This design was run with a modified .lib file in place of the original IHP SG13G2 PDK's. Gate delays, capacitances and power were changed (see the excerpt below), so these are not the results of the original IHP SG13G2. The PDK's .lef, .gds and wire RC files are unchanged.

==> src/rtl/module_return_task_sched.sv <==
// Round-robin scheduler sharing one increment-with-early-return unit between NUM_REQ requesters.
// A three-state FSM (IDLE/RUN/DONE) iterates f(v) per job and returns the result on a valid/ready port.
module module_return_task_sched #(
    parameter int NUM_REQ   = 4,
    parameter int WIDTH     = 8,
    parameter int THRESH    = 10,
    parameter int MAX_STEPS = 4,
    parameter int SW        = $clog2(MAX_STEPS + 1),
    parameter int IDW       = (NUM_REQ > 1) ? $clog2(NUM_REQ) : 1
) (
    input  logic                     clk,
    input  logic                     rst_n,
    input  logic [NUM_REQ-1:0]       req_valid,
    output logic [NUM_REQ-1:0]       req_ready,
    input  logic [NUM_REQ*WIDTH-1:0] req_data,
    input  logic [NUM_REQ*SW-1:0]    req_steps,
    output logic                     out_valid,
    input  logic                     out_ready,
    output logic [WIDTH-1:0]         out_data,
    output logic [IDW-1:0]           out_id,
    output logic                     out_early,
    output logic                     busy
);

    typedef enum logic [1:0] {IDLE, RUN, DONE} state_t;

    localparam logic [WIDTH:0]  THRESH_W = (WIDTH+1)'(THRESH);
    localparam logic [SW-1:0]   MAX_S    = SW'(MAX_STEPS);
    localparam logic [IDW-1:0]  PTR_INIT = IDW'(NUM_REQ - 1);

    state_t             state, state_nxt;
    logic [IDW-1:0]     rr_ptr;
    logic [WIDTH-1:0]   acc;
    logic [SW-1:0]      cnt;
    logic [SW-1:0]      steps;
    logic [IDW-1:0]     id;
    logic               early;

    logic [WIDTH-1:0]   data_arr  [NUM_REQ];
    logic [SW-1:0]      steps_arr [NUM_REQ];
    logic               grant_vld;
    logic [IDW-1:0]     grant_idx;
    logic [IDW-1:0]     cand;
    logic [SW-1:0]      sel_steps;
    logic [SW-1:0]      cnt_inc;
    logic [WIDTH:0]     step_res;
    logic               fired;

    // One f evaluation; MSB flags the clamp. The sum is WIDTH+1 bits wide so v=max never wraps.
    function automatic logic [WIDTH:0] f_step(input logic [WIDTH-1:0] v);
        logic [WIDTH:0] t;
        t = {1'b0, v} + {{WIDTH{1'b0}}, 1'b1};
        if (t > THRESH_W)
            return {1'b1, {WIDTH{1'b0}}};
        else
            return {1'b0, t[WIDTH-1:0]};
    endfunction

    function automatic logic [SW-1:0] clamp_steps(input logic [SW-1:0] s);
        return (s > MAX_S) ? MAX_S : s;
    endfunction

    for (genvar i = 0; i < NUM_REQ; i++) begin : g_unpack
        assign data_arr[i]  = req_data[i*WIDTH +: WIDTH];
        assign steps_arr[i] = req_steps[i*SW +: SW];
    end

    // Search starts just above the last-served requester, so it becomes lowest priority.
    always_comb begin
        grant_vld = 1'b0;
        grant_idx = '0;
        cand      = '0;
        for (int off = 1; off <= NUM_REQ; off++) begin
            cand = IDW'((int'(rr_ptr) + off) % NUM_REQ);
            if (!grant_vld && req_valid[cand]) begin
                grant_vld = 1'b1;
                grant_idx = cand;
            end
        end
    end

    assign sel_steps = clamp_steps(steps_arr[grant_idx]);
    assign step_res  = f_step(acc);
    assign fired     = step_res[WIDTH];
    assign cnt_inc   = cnt + SW'(1);

    always_ff @(posedge clk or negedge rst_n) begin
        if (!rst_n)
            state <= IDLE;
        else
            state <= state_nxt;
    end

    always_comb begin
        state_nxt = state;
        case (state)
            IDLE: if (grant_vld) state_nxt = (sel_steps == '0) ? DONE : RUN;
            RUN:  if (fired || (cnt_inc == steps)) state_nxt = DONE;
            DONE: if (out_ready) state_nxt = IDLE;
            default: state_nxt = IDLE;
        endcase
    end

    always_comb begin
        req_ready = '0;
        if (state == IDLE && grant_vld)
            req_ready[grant_idx] = 1'b1;
        out_valid = (state == DONE);
        busy      = (state != IDLE);
    end

    assign out_data  = acc;
    assign out_id    = id;
    assign out_early = early;

    // Job registers are reset too: they drive the result port directly.
    always_ff @(posedge clk or negedge rst_n) begin
        if (!rst_n) begin
            rr_ptr <= PTR_INIT;
            acc    <= '0;
            cnt    <= '0;
            steps  <= '0;
            id     <= '0;
            early  <= 1'b0;
        end else begin
            case (state)
                IDLE: if (grant_vld) begin
                    acc   <= data_arr[grant_idx];
                    cnt   <= '0;
                    steps <= sel_steps;
                    id    <= grant_idx;
                    early <= 1'b0;
                end
                RUN: begin
                    acc <= step_res[WIDTH-1:0];
                    if (fired)
                        early <= 1'b1;
                    else
                        cnt <= cnt_inc;
                end
                DONE: if (out_ready) rr_ptr <= id;
                default: ;
            endcase
        end
    end

endmodule

==> config.mk <==
export PLATFORM = ihp-sg13g2
export DESIGN_NAME = module_return_task_sched
export DESIGN_NICKNAME = d
export VERILOG_FILES = /design/src/rtl/module_return_task_sched.sv
export SDC_FILE = /design/constraint.sdc
export NUM_CORES = 1
export LEC_CHECK = 0
export ABC_AREA = 1
export BUFFER_PORTS_ARGS = -buffer_cell sg13g2_buf_2
export CAP_MARGIN = 40
export CELL_PAD_IN_SITES_DETAIL_PLACEMENT = 0
export CELL_PAD_IN_SITES_GLOBAL_PLACEMENT = 1
export CORE_MARGIN = 25
export CORE_UTILIZATION = 33
export DETAILED_ROUTE_END_ITERATION = 8
export HOLD_SLACK_MARGIN = 0.02
export LIB_FILES = /design/modified/sg13g2_stdcell_typ_1p20V_25C.lib
export PLACE_DENSITY_LB_ADDON = 0.1
export SYNTH_ARGS = -nofsm -noshare
export SYNTH_HDL_FRONTEND = slang
export SYNTH_SLANG_ARGS = --single-unit
==> constraint.sdc <==
create_clock -name clk -period 2.4 [get_ports clk]
set_clock_uncertainty 0.15 [all_clocks]
set_input_delay 0.48 -clock clk [delete_from_list [all_inputs] [get_ports clk]]
set_output_delay 0.48 -clock clk [all_outputs]
set_load 0.05 [all_outputs]
==> ihp-sg13g2_excerpts/config.mk <==
# Excerpt of ihp-sg13g2/config.mk
# A value set with ?= is a default, which the design's own settings replace.
export DONT_USE_CELLS += \
sg13g2_lgcp_1 \
sg13g2_sighold \
sg13g2_slgcp_1 \
sg13g2_dfrbp_2
export IO_PLACER_V ?= Metal2
export IO_PLACER_H ?= Metal3
export CORE_MARGIN ?= 17.5
export PLACE_DENSITY ?= 0.65
export MIN_ROUTING_LAYER    ?= Metal2
export MAX_ROUTING_LAYER    ?= Metal5
==> ihp-sg13g2_excerpts/tech.lef <==
# Excerpt of ihp-sg13g2/lef/sg13g2_tech.lef
LAYER Metal2
  TYPE ROUTING ;
  DIRECTION VERTICAL ;
  PITCH 0.48 ;
  WIDTH 0.20 ;
END Metal2
LAYER Metal3
  TYPE ROUTING ;
  DIRECTION HORIZONTAL ;
  PITCH 0.42 ;
  WIDTH 0.20 ;
END Metal3
LAYER Metal4
  TYPE ROUTING ;
  DIRECTION VERTICAL ;
  PITCH 0.48 ;
  WIDTH 0.20 ;
END Metal4
LAYER Metal5
  TYPE ROUTING ;
  DIRECTION HORIZONTAL ;
  PITCH 0.42 ;
  WIDTH 0.20 ;
END Metal5
# Excerpt of ihp-sg13g2/lef/sg13g2_stdcell.lef
SITE CoreSite
  CLASS CORE ;
  SIZE 0.48 BY 3.78 ;
END CoreSite
==> ihp-sg13g2_excerpts/setRC.tcl <==
# Excerpt of ihp-sg13g2/setRC.tcl
# kohm/um and pF/um, for estimates until the routed wires are extracted.
set_layer_rc -layer Metal2 -resistance 2.53519E-03 -capacitance 1.69121E-04
set_layer_rc -layer Metal3 -resistance 1.54329E-03 -capacitance 1.82832E-04
set_layer_rc -layer Metal4 -resistance 6.31424E-04 -capacitance 1.66454E-04
set_layer_rc -layer Metal5 -resistance 6.84051E-04 -capacitance 8.57431E-05
set_wire_rc -signal -resistance 2.07259E-03 -capacitance 1.73072E-04
set_wire_rc -clock -resistance 2.48603E-03 -capacitance 1.44812E-04
==> ihp-sg13g2_excerpts/modified/cells.lib <==
/* modified .lib: these are not the original PDK's values */
/* An excerpt, not the whole library; the values are the modified ones that the flow read. It holds,
   for a selection of cell families, the type with the most total area after synthesis of run 1. It
   also covers part of the worst setup path after layout of run 1. Delay tables are given for some
   arcs of that path, cut to the rows and columns near its slews and loads. Further tables are
   examples, with their first few index points only. Other cells, attributes and tables are omitted.
   */
/* /design/modified/sg13g2_stdcell_typ_1p20V_25C.lib (modified) */
library (sg13g2_stdcell_typ_1p20V_25C) {
  delay_model : table_lookup;
  capacitive_load_unit (1,pf);
  leakage_power_unit : "1pW";
  time_unit : "1ns";
  voltage_unit : "1V";
  input_threshold_pct_fall : 50;
  input_threshold_pct_rise : 50;
  nom_voltage : 1.2;
  output_threshold_pct_fall : 50;
  output_threshold_pct_rise : 50;
  slew_lower_threshold_pct_fall : 20;
  slew_lower_threshold_pct_rise : 20;
  slew_upper_threshold_pct_fall : 80;
  slew_upper_threshold_pct_rise : 80;
  power_lut_template (POWER_7x7ds1) {
    variable_1 : input_transition_time;
    variable_2 : total_output_net_capacitance;
  }
  lu_table_template (TIMING_DELAY_7x7ds1) {
    variable_1 : input_net_transition;
    variable_2 : total_output_net_capacitance;
  }
  power_lut_template (passive_POWER_7x1ds1) {
    variable_1 : input_transition_time;
  }
  cell (sg13g2_a21oi_1) {
    area : 9.072;
    cell_leakage_power : 182.018;
    pin (Y) {
      direction : "output";
      function : "!((A1*A2)+B1)";
      max_capacitance : 0.3;
      timing () {
        related_pin : "A1";
        timing_sense : negative_unate;
        timing_type : combinational;
        cell_rise (TIMING_DELAY_7x7ds1) {
          index_1 ("0.0186, 0.0966, 0.174");
          index_2 ("0.001, 0.0234, 0.039");
          values ( \
            "0.0971041, 0.369915, 0.556284", \
            "0.150381, 0.437105, 0.624351", \
            "0.179545, 0.493596, 0.683224" \
          );
        }
      }
    }
    pin (A1) {
      direction : "input";
      capacitance : 0.00271253;
    }
    pin (A2) {
      direction : "input";
      capacitance : 0.00274454;
    }
    pin (B1) {
      direction : "input";
      capacitance : 0.00259046;
    }
  }
  cell (sg13g2_and2_1) {
    area : 9.072;
    cell_leakage_power : 222.928;
    pin (X) {
      direction : "output";
      function : "(A*B)";
      max_capacitance : 0.3;
      timing () {
        related_pin : "A";
        timing_sense : positive_unate;
        timing_type : combinational;
        cell_rise (TIMING_DELAY_7x7ds1) {
          index_1 ("0.0186, 0.0966");
          index_2 ("0.001, 0.0234");
          values ( \
            "0.0742532, 0.151292", \
            "0.110306, 0.188434" \
          );
        }
      }
    }
    pin (A) {
      direction : "input";
      capacitance : 0.00269511;
    }
    pin (B) {
      direction : "input";
      capacitance : 0.00268829;
    }
  }
  cell (sg13g2_buf_8) {
    area : 23.5872;
    cell_leakage_power : 1447.72;
    pin (X) {
      direction : "output";
      function : "A";
      max_capacitance : 2.4;
      timing () {
        related_pin : "A";
        timing_sense : positive_unate;
        timing_type : combinational;
        cell_rise (TIMING_DELAY_7x7ds1) {
          index_1 ("0.0186, 0.0966, 0.174");
          index_2 ("0.001, 0.1872");
          values ( \
            "0.10783, 0.248412", \
            "0.1808, 0.323651", \
            "0.228273, 0.374914" \
          );
        }
      }
    }
    pin (A) {
      direction : "input";
      capacitance : 0.0113068;
    }
  }
  cell (sg13g2_dfrbpq_1) {
    area : 48.9888;
    cell_leakage_power : 939.349;
    pin (Q) {
      direction : "output";
      function : "IQ";
      max_capacitance : 0.3;
    }
    pin (CLK) {
      direction : "input";
      capacitance : 0.00315744;
      internal_power () {
        rise_power (passive_POWER_7x1ds1) {
          index_1 ("0.0186, 0.0966, 0.174");
          values ( \
            "0.00927931, 0.00895482, 0.008977" \
          );
        }
      }
    }
    pin (D) {
      direction : "input";
      capacitance : 0.00161837;
    }
    pin (RESET_B) {
      direction : "input";
      capacitance : 0.00579879;
    }
    ff (IQ,IQN) {
      clear : "RESET_B'";
      clocked_on : "CLK";
      next_state : "D";
    }
  }
  cell (sg13g2_dfrbpq_2) {
    area : 50.8032;
    pin (Q) {
      direction : "output";
      function : "IQ";
      max_capacitance : 0.6;
      timing () {
        related_pin : "CLK";
        timing_sense : non_unate;
        timing_type : rising_edge;
        cell_rise (TIMING_DELAY_7x7ds1) {
          index_1 ("0.0186, 0.0966, 0.174");
          index_2 ("0.001, 0.0468");
          values ( \
            "0.222747, 0.318196", \
            "0.272687, 0.368124", \
            "0.306851, 0.402266" \
          );
        }
      }
    }
    pin (CLK) {
      direction : "input";
      capacitance : 0.00316813;
    }
    pin (D) {
      direction : "input";
      capacitance : 0.00162254;
    }
    pin (RESET_B) {
      direction : "input";
      capacitance : 0.00584902;
    }
    ff (IQ,IQN) {
      clear : "RESET_B'";
      clocked_on : "CLK";
      next_state : "D";
    }
  }
  cell (sg13g2_inv_1) {
    area : 5.4432;
    cell_leakage_power : 83.7943;
    pin (Y) {
      direction : "output";
      function : "!(A)";
      max_capacitance : 0.3;
    }
    pin (A) {
      direction : "input";
      capacitance : 0.00283878;
    }
  }
  cell (sg13g2_inv_4) {
    area : 10.8864;
    pin (Y) {
      direction : "output";
      function : "!(A)";
      max_capacitance : 1.2;
      timing () {
        related_pin : "A";
        timing_sense : negative_unate;
        timing_type : combinational;
        cell_fall (TIMING_DELAY_7x7ds1) {
          index_1 ("0.0186, 0.0966");
          index_2 ("0.001, 0.0936");
          values ( \
            "0.026186, 0.116104", \
            "0.0514883, 0.18946" \
          );
        }
      }
    }
    pin (A) {
      direction : "input";
      capacitance : 0.0111089;
    }
  }
  cell (sg13g2_nand2_1) {
    area : 7.2576;
    cell_leakage_power : 141.367;
    pin (Y) {
      direction : "output";
      function : "!(A*B)";
      max_capacitance : 0.3;
      internal_power () {
        related_pin : "B";
        rise_power (POWER_7x7ds1) {
          index_1 ("0.0186, 0.0966");
          index_2 ("0.001, 0.0234");
          values ( \
            "0.00187979, 0.00202197", \
            "0.00173278, 0.00189078" \
          );
        }
      }
    }
    pin (A) {
      direction : "input";
      capacitance : 0.00354969;
    }
    pin (B) {
      direction : "input";
      capacitance : 0.00366309;
    }
  }
  cell (sg13g2_nand2_2) {
    area : 10.8864;
    pin (Y) {
      direction : "output";
      function : "!(A*B)";
      max_capacitance : 0.6;
      timing () {
        related_pin : "A";
        timing_sense : negative_unate;
        timing_type : combinational;
        cell_fall (TIMING_DELAY_7x7ds1) {
          index_1 ("0.174, 0.3294");
          index_2 ("0.001, 0.0468");
          values ( \
            "0.0906891, 0.308764", \
            "0.114503, 0.393626" \
          );
        }
      }
    }
    pin (A) {
      direction : "input";
      capacitance : 0.00687769;
    }
    pin (B) {
      direction : "input";
      capacitance : 0.00702715;
    }
  }
  cell (sg13g2_nor2_1) {
    area : 7.2576;
    cell_leakage_power : 186.578;
    pin (Y) {
      direction : "output";
      function : "!(A+B)";
      max_capacitance : 0.3;
      internal_power () {
        related_pin : "B";
        rise_power (POWER_7x7ds1) {
          index_1 ("0.0186, 0.0966");
          index_2 ("0.001, 0.0234, 0.039");
          values ( \
            "0.00276967, 0.00328771, 0.00329082", \
            "0.00266624, 0.00297364, 0.00301768" \
          );
        }
      }
    }
    pin (A) {
      direction : "input";
      capacitance : 0.00361841;
    }
    pin (B) {
      direction : "input";
      capacitance : 0.00347368;
    }
  }
  cell (sg13g2_nor2_2) {
    area : 10.8864;
    pin (Y) {
      direction : "output";
      function : "!(A+B)";
      max_capacitance : 0.3;
      timing () {
        related_pin : "B";
        timing_sense : negative_unate;
        timing_type : combinational;
        cell_rise (TIMING_DELAY_7x7ds1) {
          index_1 ("0.0186, 0.0966, 0.174");
          index_2 ("0.001, 0.0234");
          values ( \
            "0.0372731, 0.119181", \
            "0.0619019, 0.15989", \
            "0.0745752, 0.193936" \
          );
        }
      }
    }
    pin (A) {
      direction : "input";
      capacitance : 0.00690595;
    }
    pin (B) {
      direction : "input";
      capacitance : 0.00666914;
    }
  }
  cell (sg13g2_o21ai_1) {
    area : 9.072;
    cell_leakage_power : 277.342;
    pin (Y) {
      direction : "output";
      function : "!((A1+A2)*B1)";
      max_capacitance : 0.3;
      timing () {
        related_pin : "A1";
        timing_sense : negative_unate;
        timing_type : combinational;
        cell_rise (TIMING_DELAY_7x7ds1) {
          index_1 ("0.0186, 0.0966");
          index_2 ("0.001, 0.0234, 0.039");
          values ( \
            "0.121652, 0.407001, 0.602391", \
            "0.173534, 0.465978, 0.661883" \
          );
        }
      }
    }
    pin (A1) {
      direction : "input";
      capacitance : 0.00461902;
    }
    pin (A2) {
      direction : "input";
      capacitance : 0.00457662;
    }
    pin (B1) {
      direction : "input";
      capacitance : 0.00439719;
    }
  }
  cell (sg13g2_xnor2_1) {
    area : 14.5152;
    cell_leakage_power : 436.278;
    pin (Y) {
      direction : "output";
      function : "!(A^B)";
      max_capacitance : 0.3;
      timing () {
        related_pin : "A";
        timing_sense : non_unate;
        timing_type : combinational;
        cell_rise (TIMING_DELAY_7x7ds1) {
          index_1 ("0.0186, 0.0966");
          index_2 ("0.001, 0.0234, 0.039");
          values ( \
            "0.0620116, 0.212513, 0.315036", \
            "0.0934091, 0.249185, 0.352122" \
          );
        }
      }
    }
    pin (A) {
      direction : "input";
      capacitance : 0.00607153;
    }
    pin (B) {
      direction : "input";
      capacitance : 0.00549537;
    }
  }
}
# results with the modified .lib
-- Use of the excerpt's cells after synthesis of run 1
- cells by type (library cell ; count ; area (um^2)):
    dfrbpq_1 ; 21 ; 1028.8
    nand2_1 ; 65 ; 471.7
    nor2_1 ; 38 ; 275.8
    inv_1 ; 30 ; 163.3
    a21oi_1 ; 12 ; 108.9
    nor2_2 ; 8 ; 87.1
    xnor2_1 ; 4 ; 58.1
    nand2_2 ; 5 ; 54.4
    and2_1 ; 3 ; 27.2
    o21ai_1 ; 3 ; 27.2
    buf_8 ; 1 ; 23.6
    inv_4 ; 2 ; 21.8
    other types (13) ; 51 ; 537.0
    all cells ; 243 ; 2884.8

-- Cell delays on the worst setup path of the routed design of run 1
Loads are pin plus wire capacitance. Wire resistance can move a delay away from a plain table lookup.
- kind: reg2out
- clock arrival at the launching flip-flop: 0.4230 ns
- arc by arc (library cell ; timing arc ; edge in and out ; wire delay to the input (ns) ; input transition (ns) ; fanout ; load capacitance (pF) ; cell delay (ns)):
    dfrbpq_2 ; CLK to Q ; rise to rise ; 0.0000 ; 0.0894 ; 2 ; 0.0175 ; 0.3024
    buf_8 ; A to X ; rise to rise ; 0.0002 ; 0.0642 ; 8 ; 0.0544 ; 0.1909
    inv_4 ; A to Y ; rise to fall ; 0.0006 ; 0.0780 ; 3 ; 0.0211 ; 0.0729
    nor2_2 ; B to Y ; fall to rise ; 0.0001 ; 0.0500 ; 2 ; 0.0153 ; 0.1035
    nor3_2 ; C to Y ; rise to fall ; 0.0001 ; 0.0985 ; 2 ; 0.0147 ; 0.0805
    nor2_2 ; A to Y ; fall to rise ; 0.0002 ; 0.0606 ; 3 ; 0.0136 ; 0.1099
    nand2_1 ; A to Y ; rise to fall ; 0.0001 ; 0.0957 ; 2 ; 0.0078 ; 0.1303
    nand2_1 ; B to Y ; fall to rise ; 0.0001 ; 0.0994 ; 1 ; 0.0052 ; 0.1020
    nor2b_2 ; B_N to Y ; rise to rise ; 0.0001 ; 0.0731 ; 5 ; 0.0470 ; 0.2892
    nand2_2 ; A to Y ; rise to fall ; 0.0006 ; 0.2459 ; 2 ; 0.0214 ; 0.2111
    nor2_2 ; B to Y ; fall to rise ; 0.0002 ; 0.1647 ; 1 ; 0.0131 ; 0.1359
    buf_8 ; A to X ; rise to rise ; 0.0001 ; 0.1108 ; 1 ; 0.0554 ; 0.2308
- arrival time: 2.3861 ns
- data required time: 1.7700 ns
- path slack: -0.6161 ns

# results with the modified .lib
==> results of run 1 <==
layout make-up:
class / instances / area share, %
Multi-Input combinational cell: 188 / 42.50
Timing Repair Buffer: 103 / 25.49
Sequential cell: 21 / 24.71
Clock buffer: 8 / 2.392
Inverter: 32 / 4.915
synthesized netlist by cell type:
| cell type | n | area share [%] |
|---|---|---|
| buf_8 | 1 | 0.82 |
| inv_1 | 30 | 5.7 |
| xor2_1 | 2 | 1.0 |
| nor3_2 | 2 | 1.1 |
| nand2_2 | 5 | 1.9 |
| buf_2 | 1 | 0.31 |
| nand2b_2 | 1 | 0.50 |
| xnor2_1 | 4 | 2.0 |
| nor3_1 | 12 | 3.8 |
| nor2b_2 | 3 | 1.3 |
| nor4_1 | 2 | 0.75 |
| o21ai_1 | 3 | 0.94 |
| nor2_1 | 38 | 9.6 |
| nand4_1 | 7 | 2.6 |
| a21oi_2 | 1 | 0.50 |
| nor2_2 | 8 | 3.0 |
| nand3_1 | 2 | 0.63 |
| nor2b_1 | 14 | 4.4 |
| inv_4 | 2 | 0.75 |
| dfrbpq_1 | 21 | 36 |
| a21oi_1 | 12 | 3.8 |
| a22oi_1 | 2 | 0.75 |
| and2_1 | 3 | 0.94 |
| nand3b_1 | 2 | 0.88 |
| nand2_1 | 65 | 16 |
sequential cells by signal (all words and copies together) (netlist names):
name and count:
cnt 3, out_early 1, out_id 2, steps 3, state 2, rr_ptr 2
out_data 8
logic make-up (layout without fill, tap and decap cells):
family                    after synthesis  count (layout)
DFF                                    21              21
buffers and inverters                  34             143
AOI/OAI and AO/OA                      18              18
and+or+nand+nor                       164             164
xor gates and xnor gates                6               6
per-layer routing:
metal | track usage (%) | part of all wire, % | vias to the layer above
Metal4 | 0 | 1.2 | 0
Metal3 | 9.804 | 52 | 17
Metal2 | 11.12 | 47 | 719
Metal5 | 0 | 0 | -
Metal1 | - | - | 996
through the flow:
| stage | util (%) | cell area, um^2 |
|---|---|---|
| 2_1_floorplan | - | 2938 |
| 3_3_place_gp | 44.56 | 3745 |
| 3_5_place_dp | 44.56 | 3745 |
| 4_1_cts | 47.93 | 4028 |
| 5_1_grt | 49.63 | 4171 |
| 6_report | 49.63 | 4171 |
repair_timing:
action | 4_1_cts | 5_1_grt
gates resized for setup | 21 | 27
endpoints found under the setup margin | 21 | 23
pin swaps | 10 | 9
setup buffers | 8 | 1
worst register-to-register path, stage delays in order (launching register included):
cell and delay [ns]:
dfrbpq_2 0.30, buf_8 0.19, and2_1 0.12, buf_1 0.14, nor3_1 0.17, nor2b_1 0.22
nand2b_2 0.22, buf_2 0.20, buf_1 0.18, nor3_1 0.07, nor2_1 0.10, nand2_2 0.17
nor2_2 0.18, nand2_2 0.13, o21ai_1 0.12
final timing paths:
| path | startpoint | endpoint | slack (ns) | cells past startpoint |
|---|---|---|---|---|
| worst max-delay path | rr_ptr[0] | req_ready[3] | -0.62 | 11 |
| worst min register to register | rr_ptr[0] | rr_ptr[0] | 0.33 | 2 |
| min in group clk | rr_ptr[0] | rr_ptr[0] | 0.33 | 2 |
| worst min-delay path | rst_n | out_early | 0.26 | 1 |
| max in group asynchronous | rst_n | out_id[0] | 1.26 | 2 |
| worst max register to register | rr_ptr[0] | steps[1] | -0.46 | 14 |
==> run metrics, run 1 <==
GRT Total Usage=5.208%; clock buffer depth=2; Max Cap Violations=0; first-pass GRT wire length=~12,000 um; worst hold slack=0.2637 ns; largest net degree at the start of global routing=9; vias in the first global route=1,949; TritonCTS clock tree=done; Worst-Margin Slew=0.5150 ns; Post-Syn Area=0.002885 mm^2; crit path cell chain=buf_8, inv_4, nor2_2, nor3_2, nor2_2, nand2_1, nand2_1, nor2b_2, nand2_2, nor2_2, buf_8; Metal4 wire len=93 um; die height=143.5 um; Finished Layout Cells=352; area of the multi-input gates=between 0.0015 and 0.002 mm^2; final worst slack=-0.6161 ns; Initial Util=34.33%; Hold Buf Count CTS=0; f_max=roughly 0.33 GHz; Seq/Total Area, Yosys=about 36%; die width=143.5 um; Unique masters post-synth=25; CP Data Arrival Time=approximately 2.4 ns; failing checks=setup timing; Filler Cell Count=548; H-tree levels=2; post-synthesis xor/xnor area fraction=3.019%; largest family of logic cells by synthesized area=simple AND/OR/NAND/NOR gates; CP Launch Type=register; drt wl/cell=21.32 um; clock net sink count=21; number of I/O pins=68; syn_area_per_cell=11.87 um^2; Yosys reg bits=21; # DRC=0; Die Area=0.02059 mm^2; WP data required=1.77 ns; Top delay family on crit path=simple AND/OR/NAND/NOR gates; Worst path slowest cell=dfrbpq_2; mux contribution to synthesized area=0%; simple-gate portion of the synthesized area=between 40% and 50%; Worst path max stage delay=0.30 ns; part of the cycle the worst path needs=125.7%; GRT overflow=0; HPWL Detailed=6342 um; initial DRC count=49; most common cell after layout, fill and taps aside=buf_2; placer congestion estimate=0.5440; status=finished, violations left; total wire length=7506 um; initial antenna violation count=0; P&R area growth vs syn=44.59%; Setup Crit Path Kind=register to primary output; clk root buf=buf_4; TritonCTS buffer count=5; routed via count=1,732; Rel. slew slack=approximately 79%; nets=roughly 400; Rows=24; number of placed instances, taps included=about 340; syn_nets=294; ANT nets after route=0; core box area=0.008404 mm^2; Ant. Diodes=0; worst min-delay path class=input port to asynchronous set/reset pin; cell mode on critical path=nor2_2; Reg area=0.001031 mm^2; Reg clk slew, reported paths=0.09 ns; fraction of layout cells with a size suffix above 1=40.63%; crit path max fanout=8; setup TNS=-7.583 ns; RSZ-0062 raised after global routing=true; Final Hold Fails=0; Port Buffers=67; Ys Warns=1; Placement Setup Slack=-0.5333 ns; fin. max-slew vios=0; worst skew pair latency=~0.42 ns; Bufs and invs on worst path=3; Via-to-Cell Ratio=4.920; most frequent cells in the layout=buf_2 (69), nand2_1 (59), nor2_1 (27); DR WL Metal3=3915 um; # Taps=0; CP Capture Type=primary output; min cycle time layout=3.016 ns; complex-gate fraction of the synthesized area=~6.0%; final setup violation count=19; Metal2 WL=~3500 um; drt pass-1 iters=4; Post-Syn Instances=roughly 240; max-fanout violation count=0
Power of run 1 is left out: the tool's default activity adds up to more than one toggle a clock period on the data nets, which glitch-free logic cannot reach.
==> run 2: changes to the inputs <==
--- a/config.mk
+++ b/config.mk
@@ -10,6 +10,7 @@
 export CAP_MARGIN = 40
 export CELL_PAD_IN_SITES_DETAIL_PLACEMENT = 0
 export CELL_PAD_IN_SITES_GLOBAL_PLACEMENT = 1
+export CORE_ASPECT_RATIO = 1.4
 export CORE_MARGIN = 25
 export CORE_UTILIZATION = 33
 export DETAILED_ROUTE_END_ITERATION = 8
# results with the modified .lib
==> run 2 against run 1 <==
Against the previous run: the flow still finishes with violations (setup timing); sequential cell count stayed put; fmax increased by 1.6%; largest cell class unchanged; register-to-register slack worse by 0.04 ns; via count increased by 1.0%; wire length shrank 0.12%; critical path depth down 2; sequential share of layout area decreased by 0.20 points; global-route usage down 0.086 points; first-iteration DRC count increased by 6.1%; die area increased by 0.64%; hold slack improved by 0.072 ns.
==> run metrics, run 2 (same netlist as run 1, synthesis figures left out) <==
status=finished, violations left; failing checks=setup timing; TritonCTS clock tree=done; die width=129.0 um; Initial Util=34.84%; total wire length=7497 um; crit path max fanout=8; Bufs and invs on worst path=3; clock buffer depth=2; area of the multi-input gates=0.001794 mm^2; largest net degree at the start of global routing=9; # DRC=0; Rows=28; GRT overflow=0; Via-to-Cell Ratio=4.888; worst min-delay path class=register to register; Worst path slowest cell=dfrbpq_2; Final Hold Fails=0; final worst slack=-0.5697 ns; HPWL Detailed=6337 um; core box area=0.008281 mm^2; initial DRC count=52; Port Buffers=67; nets=408; Reg area=0.001031 mm^2; clk root buf=buf_4; Top delay family on crit path=simple AND/OR/NAND/NOR gates; final setup violation count=17; max FFs per register=8; Max Cap Violations=0; placer congestion estimate=0.5272; part of the cycle the worst path needs=123.7%; die height=about 160 um; drt wl/cell=20.94 um; Ant. Diodes=0; max-fanout violation count=0; ANT nets after route=0; fin. max-slew vios=0; WP data required=1.77 ns; Setup Crit Path Kind=register to primary output; GRT Total Usage=5.122%; flop2flop setup slack=-0.50 ns; first-pass GRT wire length=between 10,000 and 15,000 um; routed via count=1,750; crit path cell chain=buf_8, and2_1, nor2_2, nand2_2, nor4_2, nor3_2, buf_2, nor3_2, buf_8; Rel. slew slack=between 80% and 90%; drt pass-1 iters=4; H-tree levels=2; # Taps=0; CP Capture Type=primary output; Final Core Density=50.79%; CP Data Arrival Time=2.34 ns; most frequent cells in the layout=buf_2 (73), nand2_1 (51), buf_1 (29); min cycle time layout=2.970 ns; clock net sink count=21; P&R area growth vs syn=45.79%; number of I/O pins=68; most common cell after layout, fill and taps aside=buf_2; TritonCTS buffer count=5; Reg clk slew, reported paths=roughly 0.090 ns; f_max=between 0.3 and 0.4 GHz; CP Launch Type=register; fraction of layout cells with a size suffix above 1=42.74%; Worst-Margin Slew=0.4854 ns; worst skew pair latency=0.43 ns; Filler Cell Count=roughly 550; vias in the first global route=1,896; Die Area=0.02072 mm^2; Hold Buf Count CTS=0; Worst path max stage delay=0.29 ns; initial antenna violation count=0; RSZ-0062 raised after global routing=true
run 2: cell types whose count changed in the layout (fill, tap and decap cells not counted), sizes merged:
cell  before  now
buf      111  117
run 2: per-stage QoR:
step	instance area (um^2)	std cells	setup WS [ns]	setup TNS [ns]	hold slack (ns)
2_1_floorplan	2938	243	-0.1175	-0.3350	0.3051
3_3_place_gp	3783	339	-0.4655	-7.443	0.2959
3_5_place_dp	3783	339	-0.5065	-8.029	0.3059
4_1_cts	4126	358	-0.5809	-7.521	0.3418
5_1_grt	4206	358	-0.7483	-11.79	0.3658
6_report	4206	358	-0.5697	-7.689	0.3362
run 2: area by class of cell:
class	instances	area share, %
Multi-Input combinational cell	188	42.67
Timing Repair Buffer	109	25.71
Clock buffer	8	2.373
Sequential cell	21	24.50
Inverter	32	4.745
run 2: metal layers:
metal   vias up  GRT usage, %  routed length, um
Metal1     1008             -                  -
Metal2      728         12.65               4178
Metal3       14         8.235               3267
Metal4        0             0                 51
Metal5        -             0                  0
run 2: repair_timing:
action                                  CTS  global route
endpoints found under the setup margin   21            23
pin swaps                                21            12
endpoints found under the hold margin     0             0
gates resized for setup                  36            14
setup buffers                            11             2
run 2: worst paths after layout:
path | cells past startpoint | end | start
max in group asynchronous | 2 | out_data[2] | rst_n
min in group asynchronous | 1 | out_early | rst_n
worst max register to register | 20 | state[0] | rr_ptr[0]
worst min register to register | 1 | rr_ptr[1] | out_id[1]
worst min-delay path | 1 | rr_ptr[1] | out_id[1]
worst max-delay path | 9 | req_ready[2] | rr_ptr[0]
Power of run 2 is left out for the same reason.
==> run 3: changes to the inputs <==
--- a/config.mk
+++ b/config.mk
@@ -7,7 +7,6 @@
 export LEC_CHECK = 0
 export ABC_AREA = 1
 export BUFFER_PORTS_ARGS = -buffer_cell sg13g2_buf_2
-export CAP_MARGIN = 40
 export CELL_PAD_IN_SITES_DETAIL_PLACEMENT = 0
 export CELL_PAD_IN_SITES_GLOBAL_PLACEMENT = 1
 export CORE_ASPECT_RATIO = 1.4
@@ -16,7 +15,9 @@
 export DETAILED_ROUTE_END_ITERATION = 8
 export HOLD_SLACK_MARGIN = 0.02
 export LIB_FILES = /design/modified/sg13g2_stdcell_typ_1p20V_25C.lib
+export MAX_ROUTING_LAYER = Metal4
 export PLACE_DENSITY_LB_ADDON = 0.1
+export RECOVER_POWER = 25
 export SYNTH_ARGS = -nofsm -noshare
 export SYNTH_HDL_FRONTEND = slang
 export SYNTH_SLANG_ARGS = --single-unit
# results with the modified .lib
==> run 3 against run 2 <==
Against the previous run: the run still ends with setup timing unresolved; global-route usage is 1.9 points higher; critical path depth is 2 higher; wire length is 0.28% lower; via count is 0.97% lower; sequential cell count stayed put; worst setup slack worse by 0.0023 ns; largest cell class unchanged.
==> run metrics, run 3 (same netlist as run 1, synthesis figures left out) <==
Setup Crit Path Kind=register to primary output; failing checks=setup timing; die height=160.6 um; crit path cell chain=buf_8, xor2_1, nor2b_2, nor2_1, nor2_1, nor2_1, nor2b_2, nor2b_2, buf_2, nor3_2, buf_8; clock net sink count=21; Filler Cell Count=~550; Reg clk slew, reported paths=0.09 ns; # DRC=0; worst min-delay path class=register to register; clock buffer depth=2; TritonCTS clock tree=done; number of I/O pins=68; die width=between 100 and 150 um; total wire length=about 7500 um; most common cell after layout, fill and taps aside=buf_2; P&R area growth vs syn=45.85%; Worst path slowest cell=dfrbpq_2; part of the cycle the worst path needs=123.8%; Bufs and invs on worst path=3; Rows=28; TritonCTS buffer count=5; ANT nets after route=0; status=finished, violations left; Worst-Margin Slew=0.4883 ns; first-pass GRT wire length=around 12,000 um; CP Data Arrival Time=2.34 ns; Initial Util=34.84%; H-tree levels=2; Die Area=0.02072 mm^2; max-fanout violation count=0; Final Hold Fails=0; crit path max fanout=8; drt wl/cell=~21 um; Placement Setup Slack=-0.5065 ns; Metal4 wire len=33 um; routed via count=between 1,500 and 2,000; nets=slightly above 400; DR WL Metal3=roughly 3200 um; fraction of layout cells with a size suffix above 1=42.74%; HPWL Detailed=6337 um; min cycle time layout=2.972 ns; Top delay family on crit path=simple AND/OR/NAND/NOR gates; RSZ-0062 raised after global routing=true; Metal2 WL=4199 um; clk root buf=buf_4; fin. max-slew vios=0; core box area=about 0.0083 mm^2; vias in the first global route=1,907; WP data required=1.77 ns; final worst slack=-0.5720 ns; most frequent cells in the layout=buf_2 (72), nand2_1 (51), buf_1 (30); GRT overflow=0; largest net degree at the start of global routing=9; Worst path max stage delay=0.30 ns; initial DRC count=40; initial antenna violation count=0; final setup violation count=17; f_max=0.3365 GHz; drt pass-1 iters=4; max FFs per register=8; CP Capture Type=primary output; GRT Total Usage=7.057%; Port Buffers=67; Max Cap Violations=0; CP Launch Type=register; # Taps=0; Via-to-Cell Ratio=4.841; worst skew pair latency=~0.44 ns; placer congestion estimate=0.6537; Rel. slew slack=80.53%; Ant. Diodes=0
==> run 3: cell types whose count changed in the layout (fill, tap and decap cells not counted) <==
cell	change
buf_2	-1
buf_1	+1
nor2_1	-1
nor2_2	+1
==> run 3: routing by layer <==
metal,global-route usage (%),vias up,part of all wire [%]
Metal4,0,0,0.44
Metal2,12.70,720,56
Metal3,8.200,6,43
Metal1,-,1007,-
Metal5,-,-,0
==> run 3: timing repair <==
action | 4_1_cts | 5_1_grt
gates resized for setup | 36 | 16
hold buffers | 0 | 0
setup buffers | 11 | 2
endpoints found under the setup margin | 21 | 23
pin swaps | 21 | 14
==> run 3: metrics by stage <==
step | TNS [ns] | std cells | utilization [%] | hold slack (ns) | instance area [um^2]
after floorplan | -0.3350 | 243 | - | 0.3051 | 2938
after detailed placement | -8.029 | 339 | 45.68 | 0.3059 | 3783
after CTS | -7.521 | 358 | 49.82 | 0.3418 | 4126
final | -7.584 | 358 | 50.81 | 0.3282 | 4208
after global routing | -11.64 | 358 | 50.81 | 0.3735 | 4208
after global placement | -7.443 | 339 | 45.68 | 0.2959 | 3783
==> run 3: final timing paths <==
check | cells past startpoint | start | slack, ns | end
worst max-delay path | 11 | rr_ptr[0] | -0.57 | req_ready[2]
worst min-delay path | 1 | out_id[1] | 0.33 | rr_ptr[1]
worst max register to register | 20 | rr_ptr[0] | -0.49 | state[0]
worst min register to register | 1 | out_id[1] | 0.33 | rr_ptr[1]
max in group asynchronous | 2 | rst_n | 0.83 | out_data[2]
min in group asynchronous | 1 | rst_n | 0.60 | out_early
==> run 3: cell type report <==
class / instances / area, um^2 / share of cell area [%]
Clock buffer: 8 / 99.79 / 2.372
Multi-Input combinational cell: 188 / 1798 / 42.73
Sequential cell: 21 / 1031 / 24.49
Timing Repair Buffer: 109 / 1080 / 25.66
Inverter: 32 / 199.6 / 4.743
==> run 3: worst reg2reg max path: cells and delay by family (launching register included) <==
| family | cells | stage delay, ns |
|---|---|---|
| simple gates | 15 | 1.53 |
| flops | 1 | 0.29 |
| buf+inv | 5 | 0.81 |
Power of run 3 is left out for the same reason.
